File: config.mk
export PLATFORM = ihp-sg13g2
export DESIGN_NAME = branch_resolve_flat
export DESIGN_NICKNAME = d
export VERILOG_FILES = /design/src/rtl/cpu_pkg.sv /design/src/rtl/branch_resolve_if.sv /design/src/rtl/br_cond.sv /design/src/rtl/branch_resolve.sv /design/src/flat_wrapper.sv
export SDC_FILE = /design/constraint.sdc
export NUM_CORES = 1
export LEC_CHECK = 0
export BUFFER_PORTS_ARGS = -buffer_cell sg13g2_buf_4
export CAP_MARGIN = 20
export CORE_MARGIN = 20
export CORE_UTILIZATION = 49
export CTS_CLUSTER_SIZE = 8
export DETAILED_ROUTE_END_ITERATION = 16
export PLACE_DENSITY = 0.81
export SYNTH_ARGS = -nofsm -noshare
export SYNTH_HDL_FRONTEND = slang
export SYNTH_SLANG_ARGS = --single-unit
File: constraint.sdc
create_clock -name clk -period 1.4 [get_ports clk]
set_input_delay 0.21 -clock clk [delete_from_list [all_inputs] [get_ports clk]]
set_output_delay 0.21 -clock clk [all_outputs]
set_load 0.03 [all_outputs]
File: src/rtl/cpu_pkg.sv
// Shared types for the branch resolution stage: op encodings, FSM states and
// the helper that classifies which ops count as branches.
package cpu_pkg;

  typedef enum logic [2:0] {
    OP_NONE = 3'b000,
    OP_BEQ  = 3'b001,
    OP_BNE  = 3'b010,
    OP_BLT  = 3'b011,
    OP_BGE  = 3'b100,
    OP_JUMP = 3'b101,
    OP_SET  = 3'b110,
    OP_RSVD = 3'b111
  } br_op_t;

  typedef enum logic [1:0] {
    ST_IDLE     = 2'd0,
    ST_REDIRECT = 2'd1,
    ST_FLUSH    = 2'd2
  } br_state_t;

  localparam int CNT_W = 16;

  function automatic logic is_branch(br_op_t op);
    return (op == OP_BEQ) || (op == OP_BNE) || (op == OP_BLT) ||
           (op == OP_BGE) || (op == OP_JUMP);
  endfunction

endpackage

File: src/rtl/branch_resolve_if.sv
// Upstream op, fetch redirect, writeback and counter signals of the branch
// resolution stage.
interface branch_resolve_if
  import cpu_pkg::*;
#(
  parameter int WIDTH = 32
);
  logic              in_valid;
  logic              in_ready;
  br_op_t            br_op;
  logic              eql;
  logic              slt;
  logic [WIDTH-1:0]  target;
  logic              redirect_valid;
  logic [WIDTH-1:0]  redirect_pc;
  logic              redirect_ready;
  logic              flush;
  logic              set_valid;
  logic [WIDTH-1:0]  set_val;
  logic [CNT_W-1:0]  br_count;
  logic [CNT_W-1:0]  taken_count;

  modport master (
    output in_valid, br_op, eql, slt, target, redirect_ready,
    input  in_ready, redirect_valid, redirect_pc, flush, set_valid, set_val,
           br_count, taken_count
  );

  modport slave (
    input  in_valid, br_op, eql, slt, target, redirect_ready,
    output in_ready, redirect_valid, redirect_pc, flush, set_valid, set_val,
           br_count, taken_count
  );
endinterface

File: src/rtl/br_cond.sv
// Combinational taken decode from the comparer flags; kept standalone so an
// early-branch path can reuse it.
module br_cond
  import cpu_pkg::*;
(
  input  br_op_t op_i,
  input  logic   eql_i,
  input  logic   slt_i,
  output logic   taken_o,
  output logic   is_branch_o
);
  always_comb begin
    taken_o = 1'b0;
    unique case (op_i)
      OP_BEQ:  taken_o = eql_i;
      OP_BNE:  taken_o = !eql_i;
      OP_BLT:  taken_o = slt_i;
      OP_BGE:  taken_o = !slt_i;
      OP_JUMP: taken_o = 1'b1;
      default: taken_o = 1'b0;
    endcase
  end

  assign is_branch_o = is_branch(op_i);
endmodule

File: src/rtl/branch_resolve.sv
// Branch resolution stage: decides redirects, holds the fetch handshake, kills
// younger instructions for a fixed window, returns SET results, counts branches.
module branch_resolve
  import cpu_pkg::*;
#(
  parameter int WIDTH        = 32,
  parameter int FLUSH_CYCLES = 2
)(
  input logic             clk,
  input logic             rst_n,
  branch_resolve_if.slave bus
);
  localparam logic [3:0] FLUSH_INIT = 4'(FLUSH_CYCLES - 1);

  br_state_t        state_q, state_d;
  logic [3:0]       cnt_q, cnt_d;
  logic [WIDTH-1:0] redirect_pc_q;
  logic             set_valid_q;
  logic [WIDTH-1:0] set_val_q;
  logic [CNT_W-1:0] br_count_q;
  logic [CNT_W-1:0] taken_count_q;

  logic accept;
  logic taken;
  logic branch_op;

  br_cond u_cond (
    .op_i        (bus.br_op),
    .eql_i       (bus.eql),
    .slt_i       (bus.slt),
    .taken_o     (taken),
    .is_branch_o (branch_op)
  );

  assign accept = bus.in_valid && (state_q == ST_IDLE);

  always_comb begin
    state_d = state_q;
    cnt_d   = cnt_q;
    unique case (state_q)
      ST_IDLE: begin
        if (accept && taken) state_d = ST_REDIRECT;
      end
      ST_REDIRECT: begin
        if (bus.redirect_ready) begin
          state_d = ST_FLUSH;
          cnt_d   = FLUSH_INIT;
        end
      end
      ST_FLUSH: begin
        if (cnt_q == 4'd0) state_d = ST_IDLE;
        else               cnt_d   = cnt_q - 4'd1;
      end
      default: state_d = ST_IDLE;
    endcase
  end

  always_ff @(posedge clk or negedge rst_n) begin
    if (!rst_n) begin
      state_q       <= ST_IDLE;
      cnt_q         <= 4'd0;
      redirect_pc_q <= '0;
      set_valid_q   <= 1'b0;
      set_val_q     <= '0;
      br_count_q    <= '0;
      taken_count_q <= '0;
    end else begin
      state_q     <= state_d;
      cnt_q       <= cnt_d;
      set_valid_q <= accept && (bus.br_op == OP_SET);
      // The target is only captured on a new redirect, so it stays stable while pending.
      if (accept && taken)                redirect_pc_q <= bus.target;
      if (accept && bus.br_op == OP_SET)  set_val_q     <= {{(WIDTH-1){1'b0}}, bus.slt};
      if (accept && branch_op)            br_count_q    <= br_count_q + 1'b1;
      if (accept && taken)                taken_count_q <= taken_count_q + 1'b1;
    end
  end

  assign bus.in_ready       = (state_q == ST_IDLE);
  assign bus.redirect_valid = (state_q == ST_REDIRECT);
  assign bus.flush          = (state_q != ST_IDLE);
  assign bus.redirect_pc    = redirect_pc_q;
  assign bus.set_valid      = set_valid_q;
  assign bus.set_val        = set_val_q;
  assign bus.br_count       = br_count_q;
  assign bus.taken_count    = taken_count_q;
endmodule
File: src/flat_wrapper.sv
// flat-port wrapper written by rule: the top's interface ports become plain ports
module branch_resolve_flat import cpu_pkg::*;
#(
  parameter int WIDTH        = 32,
  parameter int FLUSH_CYCLES = 2
)
  (clk, rst_n, bus_in_valid, bus_br_op, bus_eql, bus_slt, bus_target, bus_redirect_ready, bus_in_ready, bus_redirect_valid, bus_redirect_pc, bus_flush, bus_set_valid, bus_set_val, bus_br_count, bus_taken_count);
  branch_resolve_if #(.WIDTH(WIDTH)) bus_i ();
  input logic clk;
  input logic rst_n;
  input wire logic [$bits(bus_i.in_valid)-1:0] bus_in_valid;
  input wire logic [$bits(bus_i.br_op)-1:0] bus_br_op;
  input wire logic [$bits(bus_i.eql)-1:0] bus_eql;
  input wire logic [$bits(bus_i.slt)-1:0] bus_slt;
  input wire logic [$bits(bus_i.target)-1:0] bus_target;
  input wire logic [$bits(bus_i.redirect_ready)-1:0] bus_redirect_ready;
  output wire logic [$bits(bus_i.in_ready)-1:0] bus_in_ready;
  output wire logic [$bits(bus_i.redirect_valid)-1:0] bus_redirect_valid;
  output wire logic [$bits(bus_i.redirect_pc)-1:0] bus_redirect_pc;
  output wire logic [$bits(bus_i.flush)-1:0] bus_flush;
  output wire logic [$bits(bus_i.set_valid)-1:0] bus_set_valid;
  output wire logic [$bits(bus_i.set_val)-1:0] bus_set_val;
  output wire logic [$bits(bus_i.br_count)-1:0] bus_br_count;
  output wire logic [$bits(bus_i.taken_count)-1:0] bus_taken_count;
  assign bus_i.in_valid = bus_in_valid;
  assign bus_i.br_op = bus_br_op;
  assign bus_i.eql = bus_eql;
  assign bus_i.slt = bus_slt;
  assign bus_i.target = bus_target;
  assign bus_i.redirect_ready = bus_redirect_ready;
  assign bus_in_ready = bus_i.in_ready;
  assign bus_redirect_valid = bus_i.redirect_valid;
  assign bus_redirect_pc = bus_i.redirect_pc;
  assign bus_flush = bus_i.flush;
  assign bus_set_valid = bus_i.set_valid;
  assign bus_set_val = bus_i.set_val;
  assign bus_br_count = bus_i.br_count;
  assign bus_taken_count = bus_i.taken_count;
  branch_resolve #(.WIDTH(WIDTH), .FLUSH_CYCLES(FLUSH_CYCLES)) u_core (.clk(clk), .rst_n(rst_n), .bus(bus_i));
endmodule
==> results.json, run 1 <==
{
  "status": "finished with violations",
  "violations": "max-fanout violations",
  "drcViolationCount": 0,
  "crit_top_cell": "nand4_1",
  "antenna_left": 0,
  "antenna_cells": 0,
  "pre_cts_slack_ns": 0.0358,
  "max_cap_viol_count": 0,
  "slowest_delay_ns": 0.23,
  "p_per_area_nw_per_um2": 957,
  "root_buffer": "buf_4",
  "cts_buffers": 17,
  "hp-class": "in -> reg",
  "overflow": 0,
  "nets": 455,
  "syn_area_per_cell_um2": 21.4,
  "yosys-top-cells-area": "dfrbpq_1 (62%), mux2_1 (10%), xnor2_1 (6.4%), buf_1 (4.1%), nand2_1 (1.9%)",
  "viasPerCell": 5.31,
  "skew_ns": 0.00313,
  "io_pins": 141,
  "cts.sinks": 72,
  "place_congestion": 0.565,
  "grt_pass1_vias": 2394,
  "hold_viol": 0,
  "place_area_um2": 7420,
  "coreArea_um2": 11000,
  "crit_required_ns": 1.61,
  "synth_simple_gate_area_frac": 0.115,
  "final_common_cell": "buf_4",
  "setup_tns_ns": 0,
  "syn_area_um2": 5710,
  "crit_chain": "nand4_1 -> or4_1 -> a221oi_1 -> buf_1 -> nand4_1 -> xnor2_1",
  "synth.mux.area_fraction": 0.105,
  "dp_hpwl_um": 9930,
  "routed_wl_um": 12000,
  "period_minus_slack_ns": 1.32,
  "vias": 2230,
  "cp_num_buf_inv": 1,
  "rsz0062_at_grt": "no",
  "die_area_um2": 21900,
  "synth_comb_area_leader": "simple AND/OR/NAND/NOR gates",
  "ir_worst_vdd_mv": 15.9,
  "yosysSeqAreaShare": 0.618,
  "die_width_um": 148,
  "cp_data_arrival_time_ns": 1.53,
  "endpoint_kind": "flop",
  "synth_cell_types": 29,
  "p_leak_uw": 0.264,
  "initial_utilization": 0.520,
  "synth_top_area_share": 0.618,
  "cp-start-kind": "flop",
  "synth_compound_area_frac": 0.0200,
  "yosysWarnings": 1,
  "firstDrtPassIters": 4,
  "stdcell_area_um2": 7880,
  "worstPathMaxFanout": 6,
  "netlist_instances": 267,
  "port_buffers": 109,
  "final_cell_mix": "buf_4 (110), dfrbpq_1 (72), mux2_1 (33)",
  "fillers": 469,
  "path_delay_family": "simple AND/OR/NAND/NOR gates",
  "htreeDepth": 4,
  "cpMaxStageDelayCell": "dfrbpq_1",
  "slew_headroom": 0.884,
  "antenna_found_initial": 0,
  "setup_viol": 0,
  "report.final.slew_viol_count": 0,
  "detail_route.wl_per_cell_um": 28.5,
  "nWellTaps": 0,
  "drv_fanout": 1,
  "ctsHoldBuffers": 0,
  "synth_top_cell_by_area": "dfrbpq_1",
  "tritoncts": "built",
  "drtIter0Drc": 99,
  "fp-row-count": 27,
  "drive_above_1_share": 0.321,
  "clk_pin_slew_worst_paths_ns": 0.03,
  "tightest_slew_ns": 0.290,
  "grt_max_degree": 17,
  "path_class": "reg -> reg",
  "timing.fmax_mhz": 759,
  "grt_pass1_wl_um": 17800,
  "synth_xor_area_frac": 0.0813,
  "cts_buffer_depth": 2,
  "grt_use_total": 0.0763,
  "clk_latency_ns": 0.33,
  "period_share": 0.941,
  "fin_ws_ns": 0.0821,
  "ys_ff_latch": 72,
  "area_delta_synth_final_pct": 37.9,
  "die_y_um": 148
}
stage by stage:
stage	power [uW]	hold WS, ns	cells	utilization
finish	7540	0.0581	420	0.718
global route	7840	0.0328	420	0.718
CTS	7610	0.0406	417	0.715
detailed placement	6180	0.281	392	0.676
global placement	6130	0.269	392	0.676
floorplan	5080	0.259	297	-
layer usage:
metal,global-route usage,wire (um),up-vias
Metal1,-,-,1193
Metal2,0.208,6970,1013
Metal3,0.109,4810,24
Metal4,0,168,0
Metal5,0,0,-
flip-flops by register name, summed over array words and instances, names as in the netlist:
register                cells
u_core.bus.br_count        16
u_core.bus.set_valid        1
u_core.state_q              2
u_core.cnt_q                4
u_core.bus.redirect_pc     32
u_core.bus.set_val          1
u_core.bus.taken_count     16
kinds of logic (layout without fill, tap and decap cells):
kind of cell,Yosys count,in the layout
flip-flops,72,72
AND/OR/NAND/NOR,71,71
buffers and inverters,47,170
multiplexers,33,33
XOR/XNOR,32,32
AO/OA/AOI/OAI,11,11
other,1,31
worst paths after layout:
kind	slack [ns]	end	start	cells past startpoint
min reg2reg	0.29	u_core.cnt_q[3]	u_core.cnt_q[3]	2
min in group asynchronous	0.09	u_core.bus.redirect_pc[22]	rst_n	1
min	0.06	u_core.bus.set_valid	bus_br_op[0]	2
max reg2reg	0.08	u_core.bus.taken_count[13]	u_core.bus.taken_count[0]	6
max in group asynchronous	0.85	u_core.bus.redirect_pc[10]	rst_n	3
max	0.08	u_core.bus.taken_count[13]	u_core.bus.taken_count[0]	6
worst reg2reg max path, stage by stage (launching register included):
cell and delay (ns):
dfrbpq_1 0.23, nand4_1 0.15, or4_1 0.21, a221oi_1 0.14
buf_1 0.18, nand4_1 0.16, xnor2_1 0.12
area by class of cell:
class	instances	area, um^2	share of cell area
tie cells	31	225	0.0286
clock buffers	17	392	0.0498
repair buffers	136	1810	0.229
inverters	9	49.0	0.00622
flip-flops and latches	72	3530	0.448
clock inverters	8	43.5	0.00553
multi-input cells	147	1830	0.233
synth_stat cells, drive strengths merged:
library cell,n
nand3b,1
o21ai,5
buf,38
nand2,15
inv,9
a21o,2
a21oi,2
mux2,33
and4,3
dfrbpq,72
nand3,12
nor2,10
nand2b,7
a22oi,1
nor2b,2
or3,1
nor3,6
tielo,1
xnor2,25
or4,1
xor2,7
and2,4
nand4,8
a221oi,1
and3,1
power by group:
group,switching [uW],internal [uW]
logic,1130,1030
registers,299,3670
clock network,536,876
repair_timing:
item	in CTS	in global routing
setup buffers	0	3
gates resized for setup	0	0
setup endpoints to repair	0	7
hold endpoints to repair	0	0
(Power assumes the default switching activity.)
==> inputs of run 2 (changes only) <==
Settings changed: CORE_UTILIZATION 49 to 50, CTS_BUF_LIST from default to sg13g2_buf_2 sg13g2_buf_4 sg13g2_buf_8, PLACE_DENSITY 0.81 to 0.83.
==> results.json, run 2 (synthesis gave the netlist of run 1 again) <==
{
  "status": "finished with violations",
  "violations": "max-fanout violations",
  "fillers": 466,
  "grt_use_total": 0.0766,
  "die_width_um": 147,
  "setup_tns_ns": 0,
  "hp-class": "in -> reg",
  "area_delta_synth_final_pct": 38.4,
  "period_minus_slack_ns": 1.30,
  "viasPerCell": 5.20,
  "cts_buffers": 17,
  "cts_buffer_depth": 2,
  "cts.sinks": 72,
  "timing.fmax_mhz": 770,
  "io_pins": 141,
  "coreArea_um2": 10900,
  "period_share": 0.928,
  "overflow": 0,
  "p_leak_uw": 0.255,
  "setup_viol": 0,
  "firstDrtPassIters": 4,
  "use_metal4": 0,
  "path_class": "reg -> reg",
  "grt_pass1_wl_um": 17800,
  "startpoint": "u_core.state_q[1]",
  "clk_latency_ns": 0.32,
  "hp-start": "bus_br_op[0]",
  "slew_headroom": 0.886,
  "die_y_um": 147,
  "nWellTaps": 0,
  "skew_ns": 0.00369,
  "detail_route.wl_per_cell_um": 28.2,
  "antenna_cells": 0,
  "antenna_left": 0,
  "endpoint_kind": "flop",
  "final_cell_mix": "buf_4 (111), dfrbpq_1 (72), mux2_1 (33)",
  "dp_hpwl_um": 9840,
  "initial_utilization": 0.525,
  "r2r_start": "u_core.state_q[1]",
  "tightest_slew_ns": 0.286,
  "drive_above_1_share": 0.321,
  "report.final.slew_viol_count": 0,
  "place_congestion": 0.555,
  "seq_area_um2": 3530,
  "final_common_cell": "buf_4",
  "worstPathMaxFanout": 6,
  "crit_required_ns": 1.61,
  "htreeDepth": 4,
  "drcViolationCount": 0,
  "ctsHoldBuffers": 0,
  "p_per_area_nw_per_um2": 956,
  "grt_use_metal2": 0.214,
  "clk_pin_slew_worst_paths_ns": 0.03,
  "largest_reg_flops": 32,
  "max_cap_viol_count": 0,
  "routed_wl_um": 11900,
  "root_buffer": "buf_4",
  "vias": 2191,
  "grt.metal3_usage": 0.106,
  "cp-start-kind": "flop",
  "antenna_found_initial": 0,
  "multi_input_area_um2": 1830,
  "nets": 456,
  "port_buffers": 109,
  "cp_data_arrival_time_ns": 1.51,
  "rsz0062_at_grt": "no",
  "placed_cells": 393,
  "drv_fanout": 1,
  "busiest_layer": "Metal2",
  "grt_max_degree": 17,
  "hold_viol": 0,
  "tritoncts": "built",
  "grt_pass1_vias": 2371,
  "drtIter0Drc": 83,
  "fp-row-count": 27,
  "ir_worst_vdd_mv": 16.8,
  "die_area_um2": 21600,
  "whs_ns": 0.0640,
  "stdcell_count": 421
}
## run 2: power breakdown
| part | switching (uW) | internal, uW |
|---|---|---|
| clock | 534 | 876 |
| combinational | 1140 | 1040 |
| sequential | 291 | 3670 |
| total | 1970 | 5590 |
## run 2: metrics by stage
step | setup WS, ns | area (um^2) | power, uW | util
2_1_floorplan | 0.130 | 5930 | 5080 | -
3_3_place_gp | 0.0964 | 7440 | 6130 | 0.685
3_5_place_dp | 0.0608 | 7440 | 6200 | 0.685
4_1_cts | 0.0917 | 7880 | 7620 | 0.725
5_1_grt | 0.0178 | 7900 | 7830 | 0.727
6_report | 0.100 | 7900 | 7550 | 0.727
## run 2: repair_timing
action	in CTS	in global routing
setup buffers	0	3
setup endpoints to repair	0	3
gates resized for setup	0	1
## run 2: critical path, cell delays in order, from the launching register on
cell	delay, ns
dfrbpq_1	0.22
nor2_2	0.14
nand4_1	0.13
buf_1	0.15
nor3_1	0.27
nand3_1	0.17
xnor2_1	0.11
## run 2: cell type report
| class | instances | area share |
|---|---|---|
| inverter | 9 | 0.00620 |
| timing repair buffer | 137 | 0.232 |
| clock buffer | 17 | 0.0496 |
| sequential | 72 | 0.446 |
| tie | 31 | 0.0285 |
| clock inverter | 8 | 0.00551 |
| multi-input combinational | 147 | 0.232 |
## run 2: layer usage
metal / vias to the layer above / wire length (um)
Metal1: 1200 / -
Metal2: 972 / 7150
Metal3: 19 / 4620
Metal4: 0 / 90
Metal5: - / 0
## run 2: path summary, 6_finish.rpt
check / end / slack, ns / cells after the start
min in group asynchronous: u_core.bus.redirect_pc[12] / 0.10 / 1
max in group asynchronous: u_core.bus.redirect_pc[2] / 0.85 / 3
max: u_core.bus.br_count[6] / 0.10 / 6
max reg2reg: u_core.bus.br_count[6] / 0.10 / 6
min: u_core.bus.set_valid / 0.06 / 2
min reg2reg: u_core.bus.taken_count[3] / 0.29 / 1
